--- src/rtl/cpu_ctrl_pkg.sv ---
// Shared encodings for the hardwired CPU control unit: opcodes, ALU codes,
// sequencer states and IR field positions. The datapath ALU uses the same ALU codes.
package cpu_ctrl_pkg;

  localparam int OPC_WIDTH   = 5;
  localparam int ALU_W       = 4;
  localparam int REG_FIELD_W = 4;

  localparam int IR_OPC_MSB = 31;
  localparam int IR_RA_MSB  = 26;
  localparam int IR_RB_MSB  = 22;
  localparam int IR_RC_MSB  = 18;
  localparam int IR_C_MSB   = 18;

  localparam logic [OPC_WIDTH-1:0] OP_ADD  = 5'b00011;
  localparam logic [OPC_WIDTH-1:0] OP_SUB  = 5'b00100;
  localparam logic [OPC_WIDTH-1:0] OP_SHR  = 5'b00101;
  localparam logic [OPC_WIDTH-1:0] OP_SHL  = 5'b00110;
  localparam logic [OPC_WIDTH-1:0] OP_ROR  = 5'b00111;
  localparam logic [OPC_WIDTH-1:0] OP_ROL  = 5'b01000;
  localparam logic [OPC_WIDTH-1:0] OP_AND  = 5'b01001;
  localparam logic [OPC_WIDTH-1:0] OP_OR   = 5'b01010;
  localparam logic [OPC_WIDTH-1:0] OP_ADDI = 5'b01011;
  localparam logic [OPC_WIDTH-1:0] OP_ANDI = 5'b01100;
  localparam logic [OPC_WIDTH-1:0] OP_ORI  = 5'b01101;
  localparam logic [OPC_WIDTH-1:0] OP_MUL  = 5'b01110;
  localparam logic [OPC_WIDTH-1:0] OP_DIV  = 5'b01111;
  localparam logic [OPC_WIDTH-1:0] OP_NEG  = 5'b10000;
  localparam logic [OPC_WIDTH-1:0] OP_NOT  = 5'b10001;
  localparam logic [OPC_WIDTH-1:0] OP_MFHI = 5'b10111;
  localparam logic [OPC_WIDTH-1:0] OP_MFLO = 5'b11000;
  localparam logic [OPC_WIDTH-1:0] OP_NOP  = 5'b11001;
  localparam logic [OPC_WIDTH-1:0] OP_HALT = 5'b11010;

  localparam logic [ALU_W-1:0] ALU_NONE = 4'b0000;
  localparam logic [ALU_W-1:0] ALU_ADD  = 4'b0001;
  localparam logic [ALU_W-1:0] ALU_SUB  = 4'b0010;
  localparam logic [ALU_W-1:0] ALU_AND  = 4'b0011;
  localparam logic [ALU_W-1:0] ALU_OR   = 4'b0100;
  localparam logic [ALU_W-1:0] ALU_SHR  = 4'b0101;
  localparam logic [ALU_W-1:0] ALU_SHL  = 4'b0110;
  localparam logic [ALU_W-1:0] ALU_ROR  = 4'b0111;
  localparam logic [ALU_W-1:0] ALU_ROL  = 4'b1000;
  localparam logic [ALU_W-1:0] ALU_MUL  = 4'b1001;
  localparam logic [ALU_W-1:0] ALU_DIV  = 4'b1010;
  localparam logic [ALU_W-1:0] ALU_NEG  = 4'b1011;
  localparam logic [ALU_W-1:0] ALU_NOT  = 4'b1100;

  typedef enum logic [3:0] {
    S_RST, S_T0, S_T1, S_T2, S_T3, S_T4, S_T5, S_T6, S_HALT
  } state_t;

  // Instruction families that share one execute sequence.
  typedef enum logic [2:0] {
    CLS_NONE, CLS_RTYPE, CLS_IMM, CLS_MULDIV, CLS_UNARY, CLS_MFHI, CLS_MFLO, CLS_HALT
  } op_class_t;

  function automatic op_class_t op_class(input logic [OPC_WIDTH-1:0] opc);
    case (opc)
      OP_ADD, OP_SUB, OP_SHR, OP_SHL,
      OP_ROR, OP_ROL, OP_AND, OP_OR:  return CLS_RTYPE;
      OP_ADDI, OP_ANDI, OP_ORI:       return CLS_IMM;
      OP_MUL, OP_DIV:                 return CLS_MULDIV;
      OP_NEG, OP_NOT:                 return CLS_UNARY;
      OP_MFHI:                        return CLS_MFHI;
      OP_MFLO:                        return CLS_MFLO;
      OP_HALT:                        return CLS_HALT;
      default:                        return CLS_NONE;
    endcase
  endfunction

  function automatic logic [ALU_W-1:0] alu_code(input logic [OPC_WIDTH-1:0] opc);
    case (opc)
      OP_ADD, OP_ADDI: return ALU_ADD;
      OP_SUB:          return ALU_SUB;
      OP_AND, OP_ANDI: return ALU_AND;
      OP_OR,  OP_ORI:  return ALU_OR;
      OP_SHR:          return ALU_SHR;
      OP_SHL:          return ALU_SHL;
      OP_ROR:          return ALU_ROR;
      OP_ROL:          return ALU_ROL;
      OP_MUL:          return ALU_MUL;
      OP_DIV:          return ALU_DIV;
      OP_NEG:          return ALU_NEG;
      OP_NOT:          return ALU_NOT;
      default:         return ALU_NONE;
    endcase
  endfunction

endpackage

--- src/rtl/reg_select_decode.sv ---
// Turns the selected IR register field (Ra/Rb/Rc) into one-hot register
// load and bus-drive enables.
module reg_select_decode
  import cpu_ctrl_pkg::*;
#(
  parameter int NUM_REGS = 16
) (
  input  logic [31:0]         ir,
  input  logic [2:0]          gr_sel,   // one-hot {Gra, Grb, Grc}
  input  logic                rin_en,
  input  logic                rout_en,
  output logic [NUM_REGS-1:0] r_in,
  output logic [NUM_REGS-1:0] r_out
);

  logic [REG_FIELD_W-1:0] reg_field;
  logic                   field_valid;
  logic                   unused_ir_bits;

  assign unused_ir_bits = ^{ir[IR_OPC_MSB -: OPC_WIDTH], ir[IR_RC_MSB-REG_FIELD_W:0]};

  always_comb begin
    reg_field   = '0;
    field_valid = 1'b1;
    if (gr_sel[2])      reg_field = ir[IR_RA_MSB -: REG_FIELD_W];
    else if (gr_sel[1]) reg_field = ir[IR_RB_MSB -: REG_FIELD_W];
    else if (gr_sel[0]) reg_field = ir[IR_RC_MSB -: REG_FIELD_W];
    else                field_valid = 1'b0;
  end

  genvar gi;
  generate
    for (gi = 0; gi < NUM_REGS; gi++) begin : g_dec
      logic hit;
      assign hit       = field_valid && (int'(reg_field) == gi);
      assign r_in[gi]  = rin_en  & hit;
      assign r_out[gi] = rout_en & hit;
    end
  endgenerate

endmodule

--- src/rtl/control_sequencer.sv ---
// Hardwired T0..T6 control sequencer: fetch with memory stall, then a
// per-opcode execute sequence driving every datapath strobe.
module control_sequencer
  import cpu_ctrl_pkg::*;
#(
  parameter int NUM_REGS = 16,
  parameter int OPC_W    = 5
) (
  input  logic                clk,
  input  logic                clr,
  input  logic [31:0]         IR,
  input  logic                mem_rdy,
  input  logic                stop,
  output logic                run,
  output logic [NUM_REGS-1:0] r_in,
  output logic [NUM_REGS-1:0] r_out,
  output logic                PCout,
  output logic                ZLOWout,
  output logic                ZHIout,
  output logic                MDRout,
  output logic                HIout,
  output logic                LOout,
  output logic                Cout,
  output logic                PC_in,
  output logic                IR_in,
  output logic                Y_in,
  output logic                Z_in,
  output logic                MAR_in,
  output logic                MDR_in,
  output logic                HI_in,
  output logic                LO_in,
  output logic                Inc_PC,
  output logic                read,
  output logic [3:0]          ALU_select
);

  state_t           state_reg, state_next;
  logic [OPC_W-1:0] opcode;
  op_class_t        op_cls;
  logic [2:0]       gr_sel;
  logic             rin_en, rout_en;

  assign opcode = IR[IR_OPC_MSB -: OPC_W];
  assign op_cls = op_class(opcode);

  always_ff @(posedge clk or posedge clr) begin
    if (clr) state_reg <= S_RST;
    else     state_reg <= state_next;
  end

  always_comb begin
    state_next = state_reg;
    run = (state_reg != S_RST) && (state_reg != S_HALT);
    {PCout, ZLOWout, ZHIout, MDRout, HIout, LOout, Cout} = '0;
    {PC_in, IR_in, Y_in, Z_in, MAR_in, MDR_in, HI_in, LO_in} = '0;
    {Inc_PC, read} = '0;
    ALU_select = ALU_NONE;
    gr_sel     = 3'b000;
    rin_en     = 1'b0;
    rout_en    = 1'b0;

    case (state_reg)
      S_RST: state_next = S_T0;
      S_T0: begin
        if (stop) begin
          state_next = S_HALT;
        end else begin
          {PCout, MAR_in, Inc_PC, Z_in} = 4'b1111;
          state_next = S_T1;
        end
      end
      // Hold in T1 with only read asserted until memory data is valid.
      S_T1: begin
        read = 1'b1;
        if (mem_rdy) begin
          {ZLOWout, PC_in, MDR_in} = 3'b111;
          state_next = S_T2;
        end
      end
      S_T2: begin
        {MDRout, IR_in} = 2'b11;
        state_next = S_T3;
      end
      S_T3: begin
        state_next = S_T0;
        case (op_cls)
          CLS_RTYPE, CLS_IMM: begin
            gr_sel = 3'b010; rout_en = 1'b1; Y_in = 1'b1; state_next = S_T4;
          end
          CLS_MULDIV: begin
            gr_sel = 3'b100; rout_en = 1'b1; Y_in = 1'b1; state_next = S_T4;
          end
          CLS_UNARY: begin
            gr_sel = 3'b010; rout_en = 1'b1; ALU_select = alu_code(opcode);
            Z_in = 1'b1; state_next = S_T4;
          end
          CLS_MFHI: begin HIout = 1'b1; gr_sel = 3'b100; rin_en = 1'b1; end
          CLS_MFLO: begin LOout = 1'b1; gr_sel = 3'b100; rin_en = 1'b1; end
          CLS_HALT: state_next = S_HALT;
          default: ;
        endcase
      end
      S_T4: begin
        state_next = S_T0;
        case (op_cls)
          CLS_RTYPE: begin
            gr_sel = 3'b001; rout_en = 1'b1; ALU_select = alu_code(opcode);
            Z_in = 1'b1; state_next = S_T5;
          end
          CLS_IMM: begin
            Cout = 1'b1; ALU_select = alu_code(opcode); Z_in = 1'b1; state_next = S_T5;
          end
          CLS_MULDIV: begin
            gr_sel = 3'b010; rout_en = 1'b1; ALU_select = alu_code(opcode);
            Z_in = 1'b1; state_next = S_T5;
          end
          CLS_UNARY: begin ZLOWout = 1'b1; gr_sel = 3'b100; rin_en = 1'b1; end
          default: ;
        endcase
      end
      S_T5: begin
        state_next = S_T0;
        case (op_cls)
          CLS_RTYPE, CLS_IMM: begin ZLOWout = 1'b1; gr_sel = 3'b100; rin_en = 1'b1; end
          CLS_MULDIV: begin ZLOWout = 1'b1; LO_in = 1'b1; state_next = S_T6; end
          default: ;
        endcase
      end
      S_T6: begin
        {ZHIout, HI_in} = 2'b11;
        state_next = S_T0;
      end
      S_HALT: state_next = S_HALT;
      default: state_next = S_RST;
    endcase
  end

  reg_select_decode #(
    .NUM_REGS(NUM_REGS)
  ) u_reg_select_decode (
    .ir      (IR),
    .gr_sel  (gr_sel),
    .rin_en  (rin_en),
    .rout_en (rout_en),
    .r_in    (r_in),
    .r_out   (r_out)
  );

endmodule

--- config.mk ---
export PLATFORM = ihp-sg13g2
export DESIGN_NAME = control_sequencer
export DESIGN_NICKNAME = d
export VERILOG_FILES = /design/src/rtl/cpu_ctrl_pkg.sv /design/src/rtl/reg_select_decode.sv /design/src/rtl/control_sequencer.sv
export SDC_FILE = /design/constraint.sdc
export NUM_CORES = 1
export LEC_CHECK = 0
export ABC_AREA = 1
export ABC_CLOCK_PERIOD_IN_PS = 3000
export BUFFER_PORTS_ARGS = -buffer_cell sg13g2_buf_1
export CAP_MARGIN = 20
export CORE_MARGIN = 22
export CORE_UTILIZATION = 40
export CTS_CLUSTER_DIAMETER = 200
export DETAILED_ROUTE_END_ITERATION = 8
export PLACE_DENSITY_LB_ADDON = 0.08
export SYNTH_ARGS = -nofsm -noshare
export SYNTH_HDL_FRONTEND = slang
export SYNTH_HIERARCHICAL = 1
export SYNTH_SLANG_ARGS = --single-unit
--- constraint.sdc ---
create_clock -name clk -period 3 [get_ports clk]
set_input_delay 0.9 -clock clk [delete_from_list [all_inputs] [get_ports clk]]
set_output_delay 0.9 -clock clk [all_outputs]
set_load 0.02 [all_outputs]
==> qor.csv, run 1 <==
metric,value,unit
cts_buffers,3,
fin_nets,394,
io_buffer_count,74,
hold_buffers,0,
leakagePower,0.07615,µW
ir_drop,1.673,mV
worstMarginPinSlew,0.2665,ns
power_frac_clock,0.073,
finClkSkew,0.002554,ns
crit_type,input port to output port,
grt_max_degree,9,
p_per_area,121.0,nW/µm²
critPathLaunchType,input port,
metal4RoutedLength,290,µm
drc,0,
ys.flop_type,dfrbpq_1,
yosysUniqueCellTypes,23,
drv_fanout,0,
dp_hpwl,5575,µm
max_slew_margin,0.8937,
cts_max_path_buffers,2,
antenna_found_initial,0,
path_clk_slew,0.03,ns
h-tree-depth,1,
drtIter0Drc,116,
die_h,112.5,µm
power_switching,205.3,µW
yosysSeqAreaShare,0.1044,
layout-drive-gt1-share,0.4017,
synth_seq_cells,4,
wl_per_cell,21.55,µm
antennaDiodeCount,0,
cts-root-buf,buf_2,
synth_commonest_cells,"nand2_1, nor3_1, inv_1, nand3_1, nor2_1",
synth_area_leaders,"nor3_1, nand3_1, nand2_1",
power_frac_seq,0.259,
cp_max_fo,6,
final_hold_viol_count,0,
ys_warn_count,4,
gr-total-overflow,0,
drt_wl_total,7671,µm
first_global_vias,1810,
total_power,445.6,µW
crit_slowest_cell,nand3_1,
status,finished with violations,
post-place-cells,324,
final_cells,356,
slew_viol_final,0,
firstDrtPassIters,4,
core_area,4380,µm²
violations,negative setup slack,
grt_pass1_wl,11110,µm
syn_area,1878,µm²
use_metal2,0.1949,
clock_latency,0.14,ns
grtUsagemetal4,0,
start_util,0.4287,
power_frac_comb,0.669,
hp-class,flip-flop to flip-flop,
tap_cells,0,
synth_cells,203,
syn-num-nets,239,
finalSetupViolations,33,
swShare,0.4607,
wl_metal2,4002,µm
top_usage_layer,Metal2,
die_x,112.5,µm
area_growth_syn_to_layout,96.14,%
die_area,12660,µm²
cts_tree,done,
power.internal,240.3,µW
vias,1879,
slowest_delay,0.14,ns
path_cells,buf_16 -> buf_1 -> inv_2 -> nor2_2 -> nand2_1 -> nand2_1 -> nand2_2 -> nand2_2 -> nand3_1 -> nand2_1 -> nand2_1 -> nand3_1 -> buf_4 -> buf_1 -> a21oi_2 -> a21oi_2 -> nand2_2 -> buf_1 -> inv_2 -> nand2_2 -> nor2_2 -> buf_8,
fin_crit,3.457,ns
worstPathRequired,2.10,ns
drv_cap,0,
yosys.area.top_type,nor3_1,
metal3_usage,0.1234,
place_ws,-0.4778,ns
wl_metal3,3379,µm
io_pins,90,
synth_top_cell_area_share,0.1449,
drtAntennaViolNets,0,
post-route-period-util,1.152,
clock.fmax,0.2893,GHz
groute.usage.overall,0.07730,
fin_ws,-0.4572,ns
cts_num_sinks,4,
holdWs,0.3464,ns
rows,17,
worstPathArrival,2.56,ns
largest_register_ffs,4,
rsz0062_at_grt,true,
place_congestion,0.5679,
viasPerCell,5.278,
n_fill_cell,181,
syn_area_per_cell,9.251,µm²
critPathCaptureType,output port,
-- metrics by stage --
stage	instance area (µm²)	TNS [ns]	utilization
2_1_floorplan	2114	-4.390	-
3_3_place_gp	3128	-12.78	0.7142
3_5_place_dp	3128	-13.53	0.7142
4_1_cts	3453	-9.445	0.7883
5_1_grt	3683	-17.44	0.8409
6_report	3683	-13.11	0.8409
-- worst paths after layout --
kind                       cells after the start  slack [ns]      endpoint    startpoint
max in group asynchronous                      2        1.93  state_reg[0]           clr
min reg2reg                                    2        0.35  state_reg[3]  state_reg[3]
max reg2reg                                    7        1.95  state_reg[2]  state_reg[0]
max                                           22       -0.46      r_in[15]        IR[27]
min                                            2        0.35  state_reg[3]  state_reg[3]
min in group asynchronous                      2        1.04  state_reg[3]           clr
-- metal layers --
metal / share of wire / vias up
Metal5: 0 / -
Metal4: 0.038 / 0
Metal3: 0.44 / 49
Metal2: 0.52 / 858
Metal1: - / 972
-- worst max-delay path: cells and delay by family --
family / cells / cell delay (ns)
compound gates: 2 / 0.17
buf+inv: 8 / 0.59
simple gates: 12 / 0.91
-- logic make-up (layout without fill, tap and decap cells) --
group,count (synthesis),count (layout),synth area share
simple gates,138,138,0.6532
buf+inv,42,195,0.1401
compound gates,19,19,0.1024
flops,4,4,0.1044
-- power by group through the flow --
stage | Combinational, µW | Clock [µW] | Sequential, µW
final | 298 | 32.4 | 115
after floorplan | 169 | 0 | 113
after global placement | 259 | 0 | 116
after global routing | 326 | 36.3 | 117
after CTS | 277 | 33.0 | 115
after detailed placement | 263 | 0 | 116
-- layout make-up --
class | instances | area [µm²] | area share
clock buffers | 3 | 27.22 | 0.007389
inverters | 35 | 234.1 | 0.06355
multi-input cells | 157 | 1709 | 0.4640
flip-flops and latches | 4 | 196.0 | 0.05320
repair buffers | 157 | 1517 | 0.4118
-- cells in the final DEF, fill, tap and decap left out --
cell      count
and2_1        1
nor2b_2       2
buf_4         3
buf_16        2
a21oi_1       2
nand2b_1      3
nor3_2       33
o21ai_1       7
nor2_2       13
nand2b_2      1
inv_1        21
a21oi_2       6
nand2_1      25
nand4_1       2
inv_4         2
nand3b_1      2
nor2_1       15
inv_2        11
dfrbpq_1      4
buf_8        13
nand3_1      25
a21o_1        1
buf_2        40
nand2_2      16
buf_1       102
inv_8         1
a22oi_1       3
-- timing repair --
item / 4_1_cts / 5_1_grt
endpoints found under the setup margin: 32 / 33
cloned: 0 / 0
pin swaps: 25 / 21
setup buffers: 19 / 13
gates resized for setup: 50 / 25
Note: power is estimated with default switching activity, not from simulation.
==> inputs of run 2 (changes only) <==
--- a/config.mk
+++ b/config.mk
@@ -13,7 +13,7 @@
 export CORE_UTILIZATION = 40
 export CTS_CLUSTER_DIAMETER = 200
 export DETAILED_ROUTE_END_ITERATION = 8
-export PLACE_DENSITY_LB_ADDON = 0.08
+export PLACE_DENSITY = 0.79
 export SYNTH_ARGS = -nofsm -noshare
 export SYNTH_HDL_FRONTEND = slang
 export SYNTH_HIERARCHICAL = 1
==> qor.csv, run 2 (same netlist as run 1, synthesis figures left out) <==
metric,value,unit,change
crit_family,simple AND/OR/NAND/NOR gates,,
drv_cap,0,,unchanged
final_cell_mix,"buf_1, buf_2, nor3_2",,
first_global_vias,1940,,+7.2%
finalSetupViolations,32,,-3.0%
dp_hpwl,5933,µm,+6.4%
core_area,4380,µm²,unchanged
firstDrtPassIters,4,,unchanged
fin_crit,3.495,ns,+0.03766 ns
worstPathArrival,2.59,ns,+0.03 ns
wl_metal3,3195,µm,-5.4%
groute.usage.overall,0.09814,,+0.02084
placed_area,3077,µm²,-1.6%
leakagePower,0.07939,µW,+4.3%
final_area,3756,µm²,+2.0%
cp_max_fo,5,,-1
power.internal,245.4,µW,+2.1%
final_common_cell,buf_1,,
largest_register_ffs,4,,unchanged
ir_drop,1.981,mV,+18%
max_slew_margin,0.8857,,-0.008047
antennaDiodeCount,0,,unchanged
worstPathRequired,2.10,ns,about the same
violations,negative setup slack,,
power_frac_clock,0.077,,+0.004
worstMarginPinSlew,0.2867,ns,+0.02018 ns
h-tree-depth,1,,unchanged
cts_max_path_buffers,2,,unchanged
cts_buffers,3,,unchanged
fin_ws,-0.4948,ns,-0.03766 ns
area_growth_syn_to_layout,100.0,%,
drc,0,,unchanged
path_cells,buf_16 -> nor2_2 -> nand3_1 -> nand2_1 -> nand2_2 -> nand2_2 -> buf_1 -> nand3_1 -> nand2_1 -> nand2_1 -> nand3_1 -> buf_8 -> buf_1 -> a21oi_2 -> a21oi_2 -> nand2_2 -> buf_1 -> inv_2 -> nand2_2 -> nor2_2 -> buf_8,,
power_frac_seq,0.249,,-0.010
critical_path_buf_inv_count,7,,-1
start_util,0.4287,,unchanged
cts-root-buf,buf_2,,
cts_tree,done,,
power_switching,228.4,µW,+11%
antenna_found_initial,0,,unchanged
fin_nets,395,,+0.25%
cts_num_sinks,4,,unchanged
status,finished with violations,,
metal4RoutedLength,966,µm,+230%
vias,2093,,+11%
io_pins,90,,unchanged
die_h,112.5,µm,unchanged
regToRegStartpoint,state_reg[0],,
final_hold_viol_count,0,,unchanged
critPathLaunch,IR[27],,
total_power,473.9,µW,+6.3%
crit_type,input port to output port,,
finClkSkew,0.01033,ns,+0.007779 ns
grt_pass1_wl,13670,µm,+23%
post-route-period-util,1.165,,+0.01255
final_util,0.8575,,+0.01657
viasPerCell,5.863,,+11%
rows,17,,unchanged
die_area,12660,µm²,unchanged
crit_slowest_cell,nand3_1,,
layout-drive-gt1-share,0.4230,,+0.02128
slowest_delay,0.14,ns,about the same
r2r_slack,1.84,ns,-0.11 ns
power_frac_comb,0.674,,+0.005
min_from,state_reg[3],,
drt_wl_total,9130,µm,+19%
critPathCaptureType,output port,,
drtAntennaViolNets,0,,unchanged
slew_viol_final,0,,unchanged
drtIter0Drc,203,,+75%
wl_metal2,4968,µm,+24%
critPathLaunchType,input port,,
hp-class,flip-flop to flip-flop,,
die_x,112.5,µm,unchanged
n_fill_cell,151,,-17%
rsz0062_at_grt,true,,
clock.fmax,0.2861,GHz,-1.1%
place_congestion,0.5641,,-0.67%
swShare,0.4820,,+0.02135
cpMostUsedCell,nand2_2,,
grt_max_degree,9,,unchanged
wl_per_cell,25.57,µm,+19%
tap_cells,0,,unchanged
drv_fanout,0,,unchanged
gr-total-overflow,0,,unchanged
io_buffer_count,74,,unchanged
p_per_area,126.2,nW/µm²,+4.3%
path_clk_slew,0.03,ns,about the same
clock_latency,0.15,ns,about the same
run 2: timing repair:
action / CTS / global route
pin swaps: 32 / 37
endpoints found under the setup margin: 32 / 36
hold buffers: 0 / 0
gates cloned: 0 / 0
setup buffers: 41 / 8
resized for setup: 72 / 16
run 2: final cells by class:
type | instances | area (µm²) | area share
multi-input combinational | 157 | 1727 | 0.4599
timing repair buffer | 158 | 1555 | 0.4140
inverter | 35 | 250.4 | 0.06667
sequential | 4 | 196.0 | 0.05217
clock buffer | 3 | 27.22 | 0.007246
run 2: worst paths after layout:
kind,to,cells past startpoint
setup / recovery,r_in[15],21
hold / removal,state_reg[3],2
setup reg to reg,state_reg[2],7
hold reg to reg,state_reg[3],2
max in group asynchronous,state_reg[3],2
min in group asynchronous,state_reg[0],2
run 2: metrics by stage:
stage | setup TNS (ns) | hold WS [ns] | setup slack, ns | cells
after floorplan | -4.390 | 0.3056 | -0.1451 | 203
after global placement | -11.95 | 0.3229 | -0.4182 | 319
after detailed placement | -13.14 | 0.3253 | -0.4436 | 319
after CTS | -9.964 | 0.3343 | -0.3246 | 362
after global routing | -16.97 | 0.3685 | -0.5598 | 357
final | -14.60 | 0.3474 | -0.4948 | 357
run 2: worst register-to-register path: cells and delay by family, from the launching register on:
| kind | cells | stage delay [ns] |
|---|---|---|
| simple gates | 5 | 0.55 |
| flops | 1 | 0.25 |
| buf+inv | 2 | 0.22 |
run 2: power by group through the flow:
stage / registers (µW) / logic (µW) / clock network [µW]
CTS: 116 / 294 / 33.5
detailed placement: 117 / 256 / 0
global placement: 115 / 250 / 0
global route: 120 / 345 / 39.3
floorplan: 113 / 169 / 0
finish: 118 / 320 / 36.2
run 2: layer usage:
metal / up-vias / GRT usage / part of all wire
Metal5: - / 0 / 0
Metal4: 0 / 0.01076 / 0.11
Metal1: 976 / - / -
Metal3: 158 / 0.1205 / 0.35
Metal2: 959 / 0.2848 / 0.54
==> inputs of run 3 (changes only) <==
--- a/config.mk
+++ b/config.mk
@@ -9,11 +9,12 @@
 export ABC_CLOCK_PERIOD_IN_PS = 3000
 export BUFFER_PORTS_ARGS = -buffer_cell sg13g2_buf_1
 export CAP_MARGIN = 20
-export CORE_MARGIN = 22
 export CORE_UTILIZATION = 40
+export CTS_BUF_LIST = sg13g2_buf_4 sg13g2_buf_8
 export CTS_CLUSTER_DIAMETER = 200
 export DETAILED_ROUTE_END_ITERATION = 8
 export PLACE_DENSITY = 0.79
+export REMOVE_ABC_BUFFERS = 1
 export SYNTH_ARGS = -nofsm -noshare
 export SYNTH_HDL_FRONTEND = slang
 export SYNTH_HIERARCHICAL = 1
==> qor.csv, run 3 (same netlist as run 1, synthesis figures left out) <==
metric,value,unit,change
status,finished with violations,,
violations,negative setup slack,,
final_hold_viol_count,0,,unchanged
final_cells,377,,+5.6%
drtAntennaViolNets,0,,unchanged
leakagePower,0.07453,µW,-6.1%
rows,17,,unchanged
worstPathRequired,2.10,ns,about the same
critPathLaunchType,input port,,
first_global_vias,2002,,+3.2%
antennaDiodeCount,0,,unchanged
drv_fanout,0,,unchanged
die_x,103.5,µm,-8.0%
dp_hpwl,5116,µm,-14%
tap_cells,0,,unchanged
max_slew_margin,0.8561,,-0.02957
die_h,103.5,µm,-8.0%
area_growth_syn_to_layout,110.0,%,
worstMarginPinSlew,0.3608,ns,+0.07414 ns
cts_tree,done,,
cts-root-buf,buf_4,,
drt_wl_total,11300,µm,+24%
cts_buffers,3,,unchanged
largest_register_ffs,4,,unchanged
drtIter0Drc,406,,+100%
critPathLaunch,IR[29],,
grt_max_degree,9,,unchanged
io_buffer_count,74,,unchanged
wl_per_cell,29.97,µm,+17%
grt_pass1_wl,13770,µm,+0.74%
gr-total-overflow,0,,unchanged
antenna_found_initial,0,,unchanged
fin_crit,3.718,ns,+0.2236 ns
cts_max_path_buffers,2,,unchanged
layout-drive-gt1-share,0.4324,,+0.009392
cts_num_sinks,4,,unchanged
start_util,0.4287,,unchanged
cp_max_fo,6,,+1
io_pins,90,,unchanged
placed_area,2762,µm²,-10%
final_util,0.9006,,+0.04308
drc,0,,unchanged
post-place-cells,318,,-0.31%
path_clk_slew,0.03,ns,about the same
regToRegStartpoint,state_reg[0],,
total_power,544.0,µW,+15%
clock.fmax,0.2689,GHz,-6.0%
vias,2431,,+16%
final_cell_mix,"buf_1, buf_2, nor3_2",,
fin_nets,415,,+5.1%
clock_latency,0.16,ns,about the same
worstPathArrival,2.82,ns,+0.23 ns
place_congestion,0.5384,,-4.6%
crit_type,input port to output port,,
core_area,4380,µm²,unchanged
firstDrtPassIters,5,,+1
viasPerCell,6.448,,+10%
final_common_cell,buf_1,,
drv_cap,0,,unchanged
groute.usage.overall,0.1155,,+0.01736
slew_viol_final,0,,unchanged
p_per_area,137.9,nW/µm²,+9.3%
h-tree-depth,1,,unchanged
die_area,10720,µm²,-15%
fin_ws,-0.7184,ns,-0.2236 ns
min_from,state_reg[3],,
setup_tns,-20.76,ns,-6.158 ns
hp-class,flip-flop to flip-flop,,
finalSetupViolations,32,,unchanged
ir_drop,2.351,mV,+19%
critPathCaptureType,output port,,
rsz0062_at_grt,true,,
finClkSkew,0.002709,ns,-0.007623 ns
post-route-period-util,1.239,,+0.07453
final_area,3945,µm²,+5.0%
-- run 3: cell count changes in the layout (fill, tap and decap cells not counted), moves of 2 or more --
cell | before | now
nor2_1 | 13 | 17
nor2_2 | 15 | 11
buf_4 | 3 | 10
nand2_2 | 21 | 23
nand2_1 | 20 | 18
buf_2 | 39 | 48
buf_1 | 102 | 106
-- run 3: what timing repair did --
item / in CTS / in global routing
resized for setup: 86 / 45
setup endpoints to repair: 32 / 36
setup buffers: 44 / 24
hold buffers: 0 / 0
pin swaps: 31 / 30
-- run 3: worst max-delay path: stages --
cell,delay [ns]
buf_16,0.05
nor2_2,0.05
buf_2,0.08
nor2_2,0.06
buf_1,0.07
nand3_1,0.08
nand2_2,0.06
nand2_2,0.10
nand3_1,0.08
buf_2,0.09
nand2b_1,0.07
nand3_1,0.15
buf_8,0.14
buf_1,0.08
a21oi_2,0.09
nand2_2,0.08
nand2b_2,0.09
nand2_2,0.13
buf_1,0.12
nor3_2,0.11
buf_2,0.13
-- run 3: where the power goes --
part | internal [µW] | switching [µW]
logic | 141 | 226
registers | 103 | 18.3
clock network | 36.4 | 19.1
-- run 3: worst paths after layout --
check / to / slack, ns / cells past startpoint
worst max-delay path: r_out[12] / -0.72 / 21
max in group asynchronous: state_reg[2] / 1.93 / 2
worst min-delay path: state_reg[3] / 0.37 / 2
worst min register to register: state_reg[3] / 0.37 / 2
min in group asynchronous: state_reg[0] / 1.05 / 2
worst max register to register: state_reg[2] / 1.76 / 7
-- run 3: final cells by class --
type	count	area, µm²
Timing Repair Buffer	178	1751
Multi-Input combinational cell	157	1713
Fill cell	122	435.5
Inverter	35	241.3
Sequential cell	4	196.0
Clock buffer	3	43.55
-- run 3: layer usage --
metal,routed length (µm),GRT usage,part of all wire
Metal2,5551,0.3329,0.49
Metal3,3611,0.1305,0.32
Metal5,43,0,0.0038
Metal4,2091,0.03097,0.19
-- run 3: per-stage QoR --
step,hold WS [ns],setup WS [ns]
final,0.3745,-0.7184
after global routing,0.4145,-0.8389
after CTS,0.3360,-0.3723
after detailed placement,0.3274,-0.4910
after global placement,0.3198,-0.4072
after floorplan,0.3056,-0.2696
